File: src/rtl/neuron_sequencer.sv
// rtl/neuron_sequencer.sv - inference-pass sequencer for pixel/weight fetch, pipeline drain and result capture
// Optional cycle counter output calc_cycles enabled by defining CALC_CYCLE_CNT_EN.
module neuron_sequencer #(
  parameter int Amba_Addr_Depth = 13,
  parameter int Num_Words       = 4096,
  parameter int Pipe_Latency    = 3,
  parameter int Acc_Width       = 64
) (
  input  logic                        clk,
  input  logic                        rst,
  input  logic                        start,
  input  logic [Amba_Addr_Depth-1:0]  PADDR,
  input  logic signed [Acc_Width-1:0] acc_val,
  input  logic                        cat_bit,
  output logic [Amba_Addr_Depth-1:0]  mem_address,
  output logic                        en_read,
  output logic                        finish_calc,
  output logic                        busy,
  output logic                        done,
  output logic signed [Acc_Width-1:0] last_result,
`ifdef CALC_CYCLE_CNT_EN
  output logic [31:0]                 calc_cycles,
`endif
  output logic                        last_out
);

  localparam int CW = Amba_Addr_Depth + 1;
  localparam int DW = $clog2(Pipe_Latency + 2);
  localparam logic [CW-1:0] LAST_ADDR = CW'(Num_Words);
  localparam logic [DW-1:0] DRAIN_INIT = DW'(Pipe_Latency);

  typedef enum logic [2:0] {
    IDLE    = 3'd0,
    FETCH   = 3'd1,
    DRAIN   = 3'd2,
    CAPTURE = 3'd3,
    RESULT  = 3'd4,
    HOLD    = 3'd5
  } state_t;

  state_t                        state, state_d;
  logic [CW-1:0]                 addr_cnt, addr_d;
  logic [DW-1:0]                 drain_cnt, drain_d;
  logic [Amba_Addr_Depth-1:0]    mem_d;
  logic                          en_d, fin_d, done_d, busy_d, out_d;
  logic signed [Acc_Width-1:0]   res_d;

  always_comb begin
    state_d = state;
    addr_d  = addr_cnt;
    drain_d = drain_cnt;
    mem_d   = mem_address;
    en_d    = 1'b0;
    fin_d   = 1'b0;
    done_d  = 1'b0;
    res_d   = last_result;
    out_d   = last_out;
    case (state)
      IDLE: begin
        mem_d  = PADDR;
        addr_d = CW'(1);
        if (start) state_d = FETCH;
      end
      FETCH: begin
        if (!start) begin
          state_d = IDLE;
        end else begin
          en_d   = 1'b1;
          mem_d  = addr_cnt[Amba_Addr_Depth-1:0];
          addr_d = addr_cnt + CW'(1);
          if (addr_cnt == LAST_ADDR) begin
            state_d = (Pipe_Latency == 0) ? CAPTURE : DRAIN;
            drain_d = DRAIN_INIT;
          end
        end
      end
      DRAIN: begin
        if (!start) begin
          state_d = IDLE;
        end else begin
          drain_d = drain_cnt - DW'(1);
          if (drain_cnt <= DW'(1)) state_d = CAPTURE;
        end
      end
      CAPTURE: begin
        if (!start) begin
          state_d = IDLE;
        end else begin
          fin_d   = 1'b1;
          res_d   = acc_val;
          state_d = RESULT;
        end
      end
      RESULT: begin
        // A pass that reached RESULT always reports, even if start just dropped.
        out_d   = cat_bit;
        done_d  = 1'b1;
        state_d = start ? HOLD : IDLE;
      end
      HOLD: begin
        if (!start) state_d = IDLE;
      end
      default: state_d = IDLE;
    endcase
    busy_d = (state_d == FETCH) || (state_d == DRAIN) ||
             (state_d == CAPTURE) || (state_d == RESULT);
  end

  always_ff @(posedge clk) begin
    if (!rst) begin
      state       <= IDLE;
      addr_cnt    <= CW'(1);
      drain_cnt   <= '0;
      mem_address <= '0;
      en_read     <= 1'b0;
      finish_calc <= 1'b0;
      busy        <= 1'b0;
      done        <= 1'b0;
      last_result <= '0;
      last_out    <= 1'b0;
    end else begin
      state       <= state_d;
      addr_cnt    <= addr_d;
      drain_cnt   <= drain_d;
      mem_address <= mem_d;
      en_read     <= en_d;
      finish_calc <= fin_d;
      busy        <= busy_d;
      done        <= done_d;
      last_result <= res_d;
      last_out    <= out_d;
    end
  end

`ifdef CALC_CYCLE_CNT_EN
  always_ff @(posedge clk) begin
    if (!rst) begin
      calc_cycles <= '0;
    end else if (state == IDLE && state_d == FETCH) begin
      calc_cycles <= '0;
    end else if (busy && calc_cycles != 32'hFFFF_FFFF) begin
      calc_cycles <= calc_cycles + 32'd1;
    end
  end
`endif

endmodule

File: config.mk
export PLATFORM = ihp-sg13g2
export DESIGN_NAME = neuron_sequencer
export DESIGN_NICKNAME = d
export VERILOG_FILES = /design/src/rtl/neuron_sequencer.sv
export SDC_FILE = /design/constraint.sdc
export NUM_CORES = 1
export LEC_CHECK = 0
export ABC_AREA = 1
export BUFFER_PORTS_ARGS = -buffer_cell sg13g2_buf_4
export CAP_MARGIN = 15
export CELL_PAD_IN_SITES_DETAIL_PLACEMENT = 1
export CELL_PAD_IN_SITES_GLOBAL_PLACEMENT = 2
export CORE_MARGIN = 17
export CORE_UTILIZATION = 35
export DETAILED_ROUTE_END_ITERATION = 8
export PLACE_DENSITY_LB_ADDON = 0.1
export SYNTH_ARGS = -nofsm -noshare
export SYNTH_HDL_FRONTEND = slang
export SYNTH_SLANG_ARGS = --single-unit
File: constraint.sdc
create_clock -name clk -period 2.2 [get_ports clk]
set_input_delay 0.44 -clock clk [delete_from_list [all_inputs] [get_ports clk]]
set_output_delay 0.44 -clock clk [all_outputs]
set_load 0.02 [all_outputs]
Word level (Yosys, flattened, before mapping)
Cells that the tools add are included.
- $add $sub $neg: 2
- multipliers: 0
- divide/modulo/power cells: 0
- $lt $le $gt $ge: 1
- equal/unequal tests: 13
- shift operators: 0
- multiplexer cells: 19
- bitwise gates (word level): 0
- reductions and logical operators: 11
- operators with widths (kind ; count):
    two-way mux 3 bit ; 11
    case mux 14 bit (2 select lines) ; 1
    case mux 13 bit (2 select lines) ; 1
    case mux 3 bit (6 select lines) ; 1
    adder 14 x 1 -> 14 bit (second input constant) ; 1
    == test 14 x 13 -> 1 bit (second input constant) ; 1
    two-way mux 14 bit ; 1
    two-way mux 13 bit ; 1
    == test 3 x 2 -> 1 bit (second input constant) ; 4
    == test 3 bit (second input constant) ; 3
    AND reduction 2 bit ; 4
    == test 3 x 1 -> 1 bit (second input constant) ; 2
    inequality test 2 bit (second input constant) ; 3
    case mux 3 bit (2 select lines) ; 1
    AND reduction 4 bit ; 1
    nonzero test 2 bit ; 2
    less-or-equal comparator 3 x 1 -> 1 bit (second input constant) ; 1
    zero test 3 bit ; 1
    logical OR 1 bit ; 3
    subtractor 3 x 1 -> 3 bit (second input constant) ; 1
    two-way mux 1 bit ; 2
- register bits after elaboration: 102
- latch bits: 0
- RAM bits: 0
- memory bits (read-only): 0
- input port bits: 81
- output and inout port bits: 82
- word-level logic and storage cells: 56
- memories kept: 0

Depth between registers and ports, before layout
Gate-level depths: netlist of run 1.
- depth in word-level cells: 8
- mapped depth: 11
- gate-level depth less buffers: 10

Worst setup path after synthesis of run 1
Ideal clock, no wire load.
- path type: input to register
- from: input start
- to: register addr_cnt[7]
- setup time: 123 ps
- arrival time: 1053 ps
- required time: 2077 ps
- slack: 1023 ps
- cell stages on the path: 10
- path buffers: 1
- cells stage by stage: inv_1 > nor2_1 > nor2_1 > inv_1 > buf_2 > nand2_1 > inv_1 > nand2_1 > nand2_1 > a21oi_1
- word-level cells in the longest chain between the ends: 2
- RTL lines (item ; RTL line ; RTL):
    start, declared ; 11 ; input logic start,
    inequality test 2 bit (no line) ; -- ;
    AND reduction 2 bit (no line) ; -- ;
    end signal, assigned ; 123 ; addr_cnt <= addr_d;
    end, declared ; 42 ; logic [CW-1:0] addr_cnt, addr_d;
Every way passes these cells.
A chain may end at the register's enable or synchronous reset.

Final worst setup path of run 1
- from: register state[0]
- to: register last_result[35]
- word-level cells in the longest chain between the ends: 2
- RTL lines (item ; RTL line ; RTL):
    start, declared ; 41 ; state_t state, state_d;
    start signal, assigned ; 122 ; state <= state_d;
    == test 3 x 2 -> 1 bit ; 58 ; case (state)
    AND reduction 2 bit (no line) ; -- ;
    end signal, assigned ; 130 ; last_result <= res_d;
    end, declared ; 20 ; output logic signed [Acc_Width-1:0] last_result,
Every way passes these cells.

==> results of run 1 <==
## cell type report
class,count,share of cell area [%]
multi-input combinational,285,20.79
clock buffer,17,6.073
timing repair buffer,209,22.10
inverter,93,4.102
tie,102,5.999
clock inverter,10,0.4411
sequential,102,40.49
## stage by stage
step	hold WS [ps]	std cells
CTS	282.3	818
global route	276.4	818
detailed placement	305.3	791
floorplan	288.7	612
global placement	296.7	791
finish	302.1	818
## where the power goes
group / internal (mW) / switching [mW]
registers: 2.53 / 0.00835
logic: 0.108 / 0.110
clock network: 1.10 / 0.555
total: 3.74 / 0.674
## path summary, 6_finish.rpt
kind                                      from                           end  slack, ps  cells after the start
setup / recovery           state[0]$_SDFF_PN0_  last_result[35]$_SDFFE_PN0P_        740                      6
hold / removal                      acc_val[4]   last_result[4]$_SDFFE_PN0P_        300                      3
setup reg to reg           state[0]$_SDFF_PN0_  last_result[35]$_SDFFE_PN0P_        740                      6
hold reg to reg   mem_address[10]$_SDFFE_PN0P_  mem_address[10]$_SDFFE_PN0P_        310                      2
## worst reg2reg max path, stage delays in order (launching register included)
cell	delay [ps]
dfrbpq_1	230
inv_1	90
nor4_2	370
buf_1	250
buf_1	210
o21ai_1	90
a21oi_1	80
## cells by family after synthesis
kind of cell    share of synthesized area, %
flops                                  60.09
compound gates                         21.38
simple gates                           9.295
buf+inv                                8.968
other cells                          0.08728
xor+xnor                              0.1746
## synthesized netlist by cell type, drive strengths merged (2+ instances only)
master / instances / area [um^2]
a21oi: 103 / 934.4
dfrbpq: 102 / 4997
inv: 93 / 506.2
o21ai: 86 / 780.2
buf: 30 / 239.5
nor2: 29 / 221.4
nand2: 27 / 199.6
nand3: 10 / 90.72
nor3: 7 / 78.02
nand4: 5 / 54.43
nand2b: 4 / 36.29
a21o: 3 / 38.10
and2: 3 / 27.22
and3: 2 / 25.40
nor2b: 2 / 18.14
## sequential cells by signal (all words and copies together), names as in the netlist, 3 cells and up
signal       flops
last_result     64
drain_cnt        3
state            3
addr_cnt        14
mem_address     13
## layer usage
layer   up-vias  GRT usage, %  wire [um]
Metal1     2264             -          -
Metal2     1840         20.77      11720
Metal3       38         11.76       8409
Metal4        2             0        185
Metal5        -             0          5
==> results.cfg, run 1 <==
[floorplan]
core-area_um2 = 23220
tap_cells = 0
fp.dieW_um = 188.1
num_rows = 40
die_h_um = 188.1
dieArea_um2 = 35390
io_pins = 163
start_util_pct = 35.80

[final_layout]
antennaDiodeCount = 0
multi_input_comb_area_um2 = 2566
layout_commonest_cell = buf_4
final_cell_mix = buf_4, inv_1, a21oi_1
final_layout_size_suffix_gt1_share_pct = 23.11
fillers = 1577
final_util_pct = 53.13
finalNetCount = 891
area_delta_synth_final_pct = 48.40
final-seq-area_um2 = 4997
final_cell_area_um2 = 12340

[timing]
setup_tns_ps = 0
setup_violations = 0
layout_min_cycle_time_ps = 1461
timing.fmax_ghz = 0.6843
maxSlewHeadroom_pct = 83.94
finalCritPeriodShare_pct = 66.42
maxSlewViolCount = 0
rsz0062_at_grt = false
hold_viol_final = 0
drv_fanout = 1
clock_skew_ps = 4.657
setup_slack_ps = 738.7
tightestPinTransition_ps = 402.8

[cts]
cts_setup_buffers = 0
clk_pin_slew_worst_paths_ps = 30
cts_resized = 0
ctsLongestPathBuffers = 2
cts-buffers-inserted = 17
insertion_delay_ps = 300
cts.hold.buffers_added = 0
clock-sinks = 102
htreeDepth = 4
cts-root-buf = buf_8
tritoncts = built

[grt]
grt_max_degree = 17
track_usage_pct = 7.861
grt_pass1_wl_um = 31620
antenna_found_initial = 0
grt_pass1_vias = 4615
grt_overflow = 0

[critical_path]
critical_path_class = reg -> reg
crit_buf_inv = 3
cp.required_ps = 2370
crit_slowest_cell = nor4_2
crit_chain = inv_1, nor4_2, buf_1, buf_1, o21ai_1, a21oi_1
worstPathArrival_ps = 1630
cp-start-kind = flop
cp_slowest_stage_delay_ps = 370
cp_common_cell = buf_1
crit_path_end_kind = flop
crit_family = buffers and inverters
worstPathMaxFanout = 8

[placement]
port-buffer-count = 162
place.gp.congestion = 0.5817
pre_cts_ws_ps = 484.4
hpwl_um = 17010
place_area_um2 = 11540

[power_and_ir_drop]
power_leakage_nw = 687.2
power_density_nw_per_um2 = 357.9
ir_worst_vdd_mv = 7.012
power_mw = 4.417

[synthesis]
synth_cells = 511
synthesis.area_per_instance_um2 = 16.27
ys_warn_count = 1
yosys_most_used_dff = dfrbpq_1
ys_seq_area_share_pct = 60.09
synth_seq_cells = 102
yosys.cell_types.count = 24
syn-cell-area_um2 = 8315

[drt]
firstDrtPassIters = 4
wl_um = 20320
dr.first_iter.drc_count = 152
drcViolationCount = 0
ant_nets = 0
routed_wire_length_per_instance_um = 24.84
vias = 4144
vias_per_cell = 5.066

[outcome]
violations = fanout limit
outcome = finished, violations left

[flow_run]
max_cap_viol_count = 0

[worst_hold_path]
hold_path.class = in -> reg
(Power assumes the default switching activity.)
==> inputs of run 2 (changes only) <==
- CORE_UTILIZATION: 35 -> 29
- clock period: 2.2 -> 1.28 ns (I/O delays scaled with it)
==> run 2 against run 1 <==
  * The flow still finishes with violations (fanout limit)
  * Final cell count up 2.1%
  * Worst hold slack worse by 190 ps
  * Register-to-register slack worse by 610 ps
  * Global-route usage down 0.86 points
  * Critical path depth up 2
  * Core utilization down 8.5 points
  * Die area up 17%
  * Flip-flop and latch count unchanged
  * Combinational power up 74%
  * Count of clock-buffer cells in the layout unchanged
  * Via count down 0.12%
  * Non-clock buffer count up 17
  * Critical path type unchanged
==> results.cfg, run 2 (synthesis gave the netlist of run 1 again) <==
[outcome]
outcome = finished, violations left
violations = fanout limit

[power_and_ir_drop]
ir_worst_vdd_mv = 5.941
combPwrFrac_pct = 5.0
switching_share_pct = 15.53
p_sw_mw = 1.184
power_leakage_nw = 981.2
power_density_nw_per_um2 = 607.2
clockPowerShare_pct = 37.7
internal-power_mw = 6.439
power_frac_seq_pct = 57.3

[placement]
hpwl_um = 17370
post-place-cells = 808
place_area_um2 = 11740
port-buffer-count = 162
place.gp.congestion = 0.5518

[drt]
wl_metal3_um = 9477
routed_wire_length_per_instance_um = 25.07
drcViolationCount = 0
vias_per_cell = 4.957
metal2_length_um = 11380
wl_metal4_um = 76
vias = 4139
dr.first_iter.drc_count = 140
firstDrtPassIters = 4
ant_nets = 0
wl_um = 20930

[final_layout]
layout_commonest_cell = buf_4
area_delta_synth_final_pct = 50.99
finalNetCount = 908
top_regs = last_result: 64 flops, addr_cnt: 14 flops, mem_address: 13 flops
final_layout_size_suffix_gt1_share_pct = 25.15
largest_register = last_result
largest_reg_flops = 64
fin_cells = 835
final_cell_area_um2 = 12560
antennaDiodeCount = 0
final_cell_mix = buf_4, a21oi_1, inv_1, tiehi, dfrbpq_1

[critical_path]
crit_slowest_cell = dfrbpq_1
crit_path_end_kind = flop
crit_buf_inv = 5
r2r_setup_slack_ps = 130
worstPathMaxFanout = 8
crit_family = buffers and inverters
worstPathArrival_ps = 1320
regToRegStartpoint = state[1]$_SDFF_PN0_
cp_slowest_stage_delay_ps = 220
crit_chain = inv_1, nor4_2, buf_8, buf_8, buf_2, buf_2, o21ai_1, a21oi_1
cp.required_ps = 1450
critical_path_class = reg -> reg
cp-start-kind = flop
r2r_cells = 8
rr_endpoint = last_result[45]$_SDFFE_PN0P_

[cts]
htreeDepth = 4
cts_setup_buffers = 0
tritoncts = built
cts-root-buf = buf_8
clock-sinks = 102
insertion_delay_ps = 300
cts-buffers-inserted = 17
clk_pin_slew_worst_paths_ps = 30
ctsLongestPathBuffers = 2

[timing]
hold_viol_final = 0
finalCritPeriodShare_pct = 89.78
rsz0062_at_grt = false
layout_min_cycle_time_ps = 1149
clock_skew_ps = 4.093
tightestPinTransition_ps = 240.0
maxSlewHeadroom_pct = 90.43
setup_violations = 0
drv_fanout = 1
maxSlewViolCount = 0
timing.fmax_ghz = 0.8702

[grt]
grt_pass1_wl_um = 32510
grt_pass1_vias = 4716
track_usage_pct = 6.997
grt_overflow = 0
grt_max_degree = 17
antenna_found_initial = 0

[floorplan]
dieArea_um2 = 41350
start_util_pct = 29.59
tap_cells = 0
die_h_um = 203.3
num_rows = 44
fp.dieW_um = 203.3
io_pins = 163
core-area_um2 = 28100

[worst_hold_path]
hold_path.class = in -> reg
min_to = last_result[32]$_SDFFE_PN0P_
hold_start = acc_val[32]
whs_path_depth = 3

[flow_run]
max_cap_viol_count = 0
## run 2: worst max-delay path by stage
stage	endpoint	depth (start not counted)	start
floorplan	addr_cnt[7]$_SDFFE_PN0P_	10	start
global placement	mem_address[12]$_SDFFE_PN0P_	10	start
detailed placement	last_result[48]$_SDFFE_PN0P_	9	start
CTS	last_result[48]$_SDFFE_PN0P_	8	state[0]$_SDFF_PN0_
global route	mem_address[11]$_SDFFE_PN0P_	10	state[1]$_SDFF_PN0_
finish	last_result[45]$_SDFFE_PN0P_	8	state[1]$_SDFF_PN0_
## run 2: through the flow
step / setup slack [ps] / utilization (%) / TNS (ps) / hold slack (ps) / total power [mW]
2_1_floorplan: 287.4 / - / 0 / 288.7 / 4.556
3_3_place_gp: 92.94 / 41.76 / 0 / 301.5 / 4.783
3_5_place_dp: -10.56 / 41.79 / -11.45 / 306.4 / 4.786
4_1_cts: 62.92 / 44.65 / 0 / 94.20 / 7.715
5_1_grt: 25.22 / 44.68 / 0 / 87.47 / 7.888
6_report: 130.8 / 44.68 / 0 / 115.9 / 7.624
## run 2: what timing repair did
action / CTS / global route
hold buffers: 0 / 0
setup endpoints to repair: 0 / 11
gates resized for setup: 0 / 5
## run 2: power by group through the flow
stage	Clock, mW	Combinational (mW)	Sequential [mW]
final	2.88	0.380	4.37
after global routing	3.10	0.425	4.37
after CTS	2.97	0.380	4.37
after detailed placement	0	0.378	4.41
after global placement	0	0.375	4.41
after floorplan	0	0.136	4.42
## run 2: routing by layer
metal / global-route usage (%) / vias to the layer above / share of wire [%]
Metal3: 11.52 / 21 / 45
Metal1: - / 2294 / -
Metal2: 17.06 / 1824 / 54
Metal4: 0 / 0 / 0.36
Metal5: 0 / - / 0
## run 2: final cells by class
cell class | count | area (um^2)
sequential | 102 | 4999
multi-input combinational | 285 | 2566
clock buffer | 17 | 749.3
tie | 102 | 740.3
fill | 1953 | 15550
clock inverter | 10 | 54.43
inverter | 93 | 508.0
timing repair buffer | 226 | 2939
## run 2: worst register-to-register path: stages, from the launching register on
cell      delay [ps]
dfrbpq_1         220
inv_1             80
nor4_2           170
buf_8            140
buf_8             80
buf_2             80
buf_2            110
o21ai_1           70
a21oi_1           80
==> inputs of run 3 (changes only) <==
- HOLD_SLACK_MARGIN: unset -> 0.12
==> run 3 against run 2 <==
  * The run still ends with fanout limit unresolved
  * Clock skew hardly changed
  * Worst hold slack better by 24 ps
  * Non-clock buffer count is 65 higher
  * Critical path type is now in -> reg
  * Routed wire length is 5.9% higher
  * Total power is 1.8% higher
  * Count of clock-buffer cells in the layout stayed put
==> results.cfg, run 3 (synthesis gave the netlist of run 1 again) <==
[placement]
hpwl_um = 17370
port-buffer-count = 162
post-place-cells = 808
pre_cts_ws_ps = -10.56
place.gp.congestion = 0.5518

[final_layout]
finalNetCount = 973
largest_register = last_result
layout_commonest_cell = buf_4
largest_reg_flops = 64
final_cell_mix = buf_4, a21oi_1, inv_1, tiehi, dfrbpq_1
antennaDiodeCount = 0
top_regs = last_result: 64 flops, addr_cnt: 14 flops, mem_address: 13 flops
fin_cells = 900
area_delta_synth_final_pct = 63.76
final_layout_size_suffix_gt1_share_pct = 23.33

[critical_path]
r2r_setup_slack_ps = 130
crit_family = buffers and inverters
cp-start-kind = input pin
worstPathArrival_ps = 1320
crit_buf_inv = 4
regToRegStartpoint = state[1]$_SDFF_PN0_
cp_slowest_stage_delay_ps = 350
crit_path_end_kind = flop
crit_chain = dlygate4sd3_1, buf_4, buf_1, buf_1, o21ai_1, a21oi_1
cp.required_ps = 1450
worstPathMaxFanout = 8
crit_slowest_cell = dlygate4sd3_1
cp_common_cell = buf_1
r2r_cells = 8
critical_path_class = in -> reg
rr_endpoint = last_result[45]$_SDFFE_PN0P_

[drt]
ant_nets = 0
drcViolationCount = 0
dr.first_iter.drc_count = 154
wl_um = 22170
vias_per_cell = 4.919
wl_metal3_um = 9561
routed_wire_length_per_instance_um = 24.64
firstDrtPassIters = 4
wl_metal4_um = 72
metal2_length_um = 12540
vias = 4427

[grt]
track_usage_pct = 7.387
grt_pass1_wl_um = 34620
grt_max_degree = 17
antenna_found_initial = 0
grt_overflow = 0
grt_pass1_vias = 5039

[floorplan]
start_util_pct = 29.59
io_pins = 163
die_h_um = 203.3
dieArea_um2 = 41350
num_rows = 44
core-area_um2 = 28100
tap_cells = 0
fp.dieW_um = 203.3

[timing]
clock_skew_ps = 4.276
setup_violations = 0
tightestPinTransition_ps = 240.0
setup_slack_ps = 127.4
maxSlewHeadroom_pct = 90.43
setup_tns_ps = 0
finalCritPeriodShare_pct = 90.05
whs_ps = 139.6
hold_viol_final = 0
timing.fmax_ghz = 0.8676
layout_min_cycle_time_ps = 1153
maxSlewViolCount = 0
rsz0062_at_grt = false
drv_fanout = 1

[cts]
tritoncts = built
cts-root-buf = buf_8
htreeDepth = 4
cts-buffers-inserted = 17
cts_setup_buffers = 0
ctsLongestPathBuffers = 2
clk_pin_slew_worst_paths_ps = 30
clock-sinks = 102
insertion_delay_ps = 300

[power_and_ir_drop]
internal-power_mw = 6.546
power_density_nw_per_um2 = 570.3
clockPowerShare_pct = 37.2
combPwrFrac_pct = 6.6
power_mw = 7.765
switching_share_pct = 15.69
power_frac_seq_pct = 56.2
ir_worst_vdd_mv = 5.956
p_sw_mw = 1.219
power_leakage_nw = 935.2

[worst_hold_path]
hold_start = acc_val[16]
hold_path.class = in -> reg
whs_path_depth = 3
min_to = last_result[16]$_SDFFE_PN0P_

[outcome]
outcome = finished, violations left
violations = fanout limit

[flow_run]
max_cap_viol_count = 0
-- run 3: cell count changes in the layout (fill, tap and decap cells not counted), sizes merged --
| cell | before | now |
|---|---|---|
| dlygate4sd3 | 0 | 65 |
-- run 3: layer usage --
layer / vias up / part of all wire (%) / global-route usage [%]
Metal3: 27 / 43 / 11.60
Metal4: 0 / 0.32 / 0
Metal2: 1977 / 57 / 18.74
Metal1: 2423 / - / -
Metal5: - / 0 / 0
-- run 3: worst max-delay path by stage --
stage | start | to | slack, ps | cells after the start
2_1_floorplan | start | addr_cnt[7]$_SDFFE_PN0P_ | 290 | 10
3_3_place_gp | start | mem_address[12]$_SDFFE_PN0P_ | 90 | 10
3_5_place_dp | start | last_result[48]$_SDFFE_PN0P_ | -10 | 9
4_1_cts | state[0]$_SDFF_PN0_ | last_result[48]$_SDFFE_PN0P_ | 60 | 8
5_1_grt | state[1]$_SDFF_PN0_ | mem_address[11]$_SDFFE_PN0P_ | 30 | 10
6_report | rst | last_result[40]$_SDFFE_PN0P_ | 130 | 6
-- run 3: area by class of cell --
type                    count  area (um^2)
repair buffers            291         4001
inverters                  93        508.0
fillers                  1894        14480
clock inverters            10        54.43
multi-input cells         285         2566
tie cells                 102        740.3
clock buffers              17        749.3
flip-flops and latches    102         4999
-- run 3: worst register-to-register path, stage delays in order (launching register included) --
cell,delay (ps)
dfrbpq_1,220
inv_1,80
nor4_2,170
buf_8,140
buf_8,80
buf_2,80
buf_2,110
o21ai_1,70
a21oi_1,80
-- run 3: per-stage QoR --
stage          util (%)  cell area (um^2)
4_1_cts           48.42             13610
3_5_place_dp      41.79             11740
5_1_grt           48.46             13620
6_report          48.46             13620
3_3_place_gp      41.76             11740
2_1_floorplan         -              9048
-- run 3: power by group through the flow --
stage | Sequential (mW) | Clock (mW) | Combinational [mW]
2_1_floorplan | 4.42 | 0 | 0.136
3_3_place_gp | 4.41 | 0 | 0.375
3_5_place_dp | 4.41 | 0 | 0.378
4_1_cts | 4.37 | 2.97 | 0.508
5_1_grt | 4.37 | 3.09 | 0.563
6_report | 4.37 | 2.89 | 0.511
-- run 3: repair_timing --
item / 4_1_cts / 5_1_grt
hold endpoints to repair: 65 / 0
hold buffers: 65 / 0
setup endpoints to repair: 0 / 11
resized for setup: 0 / 5
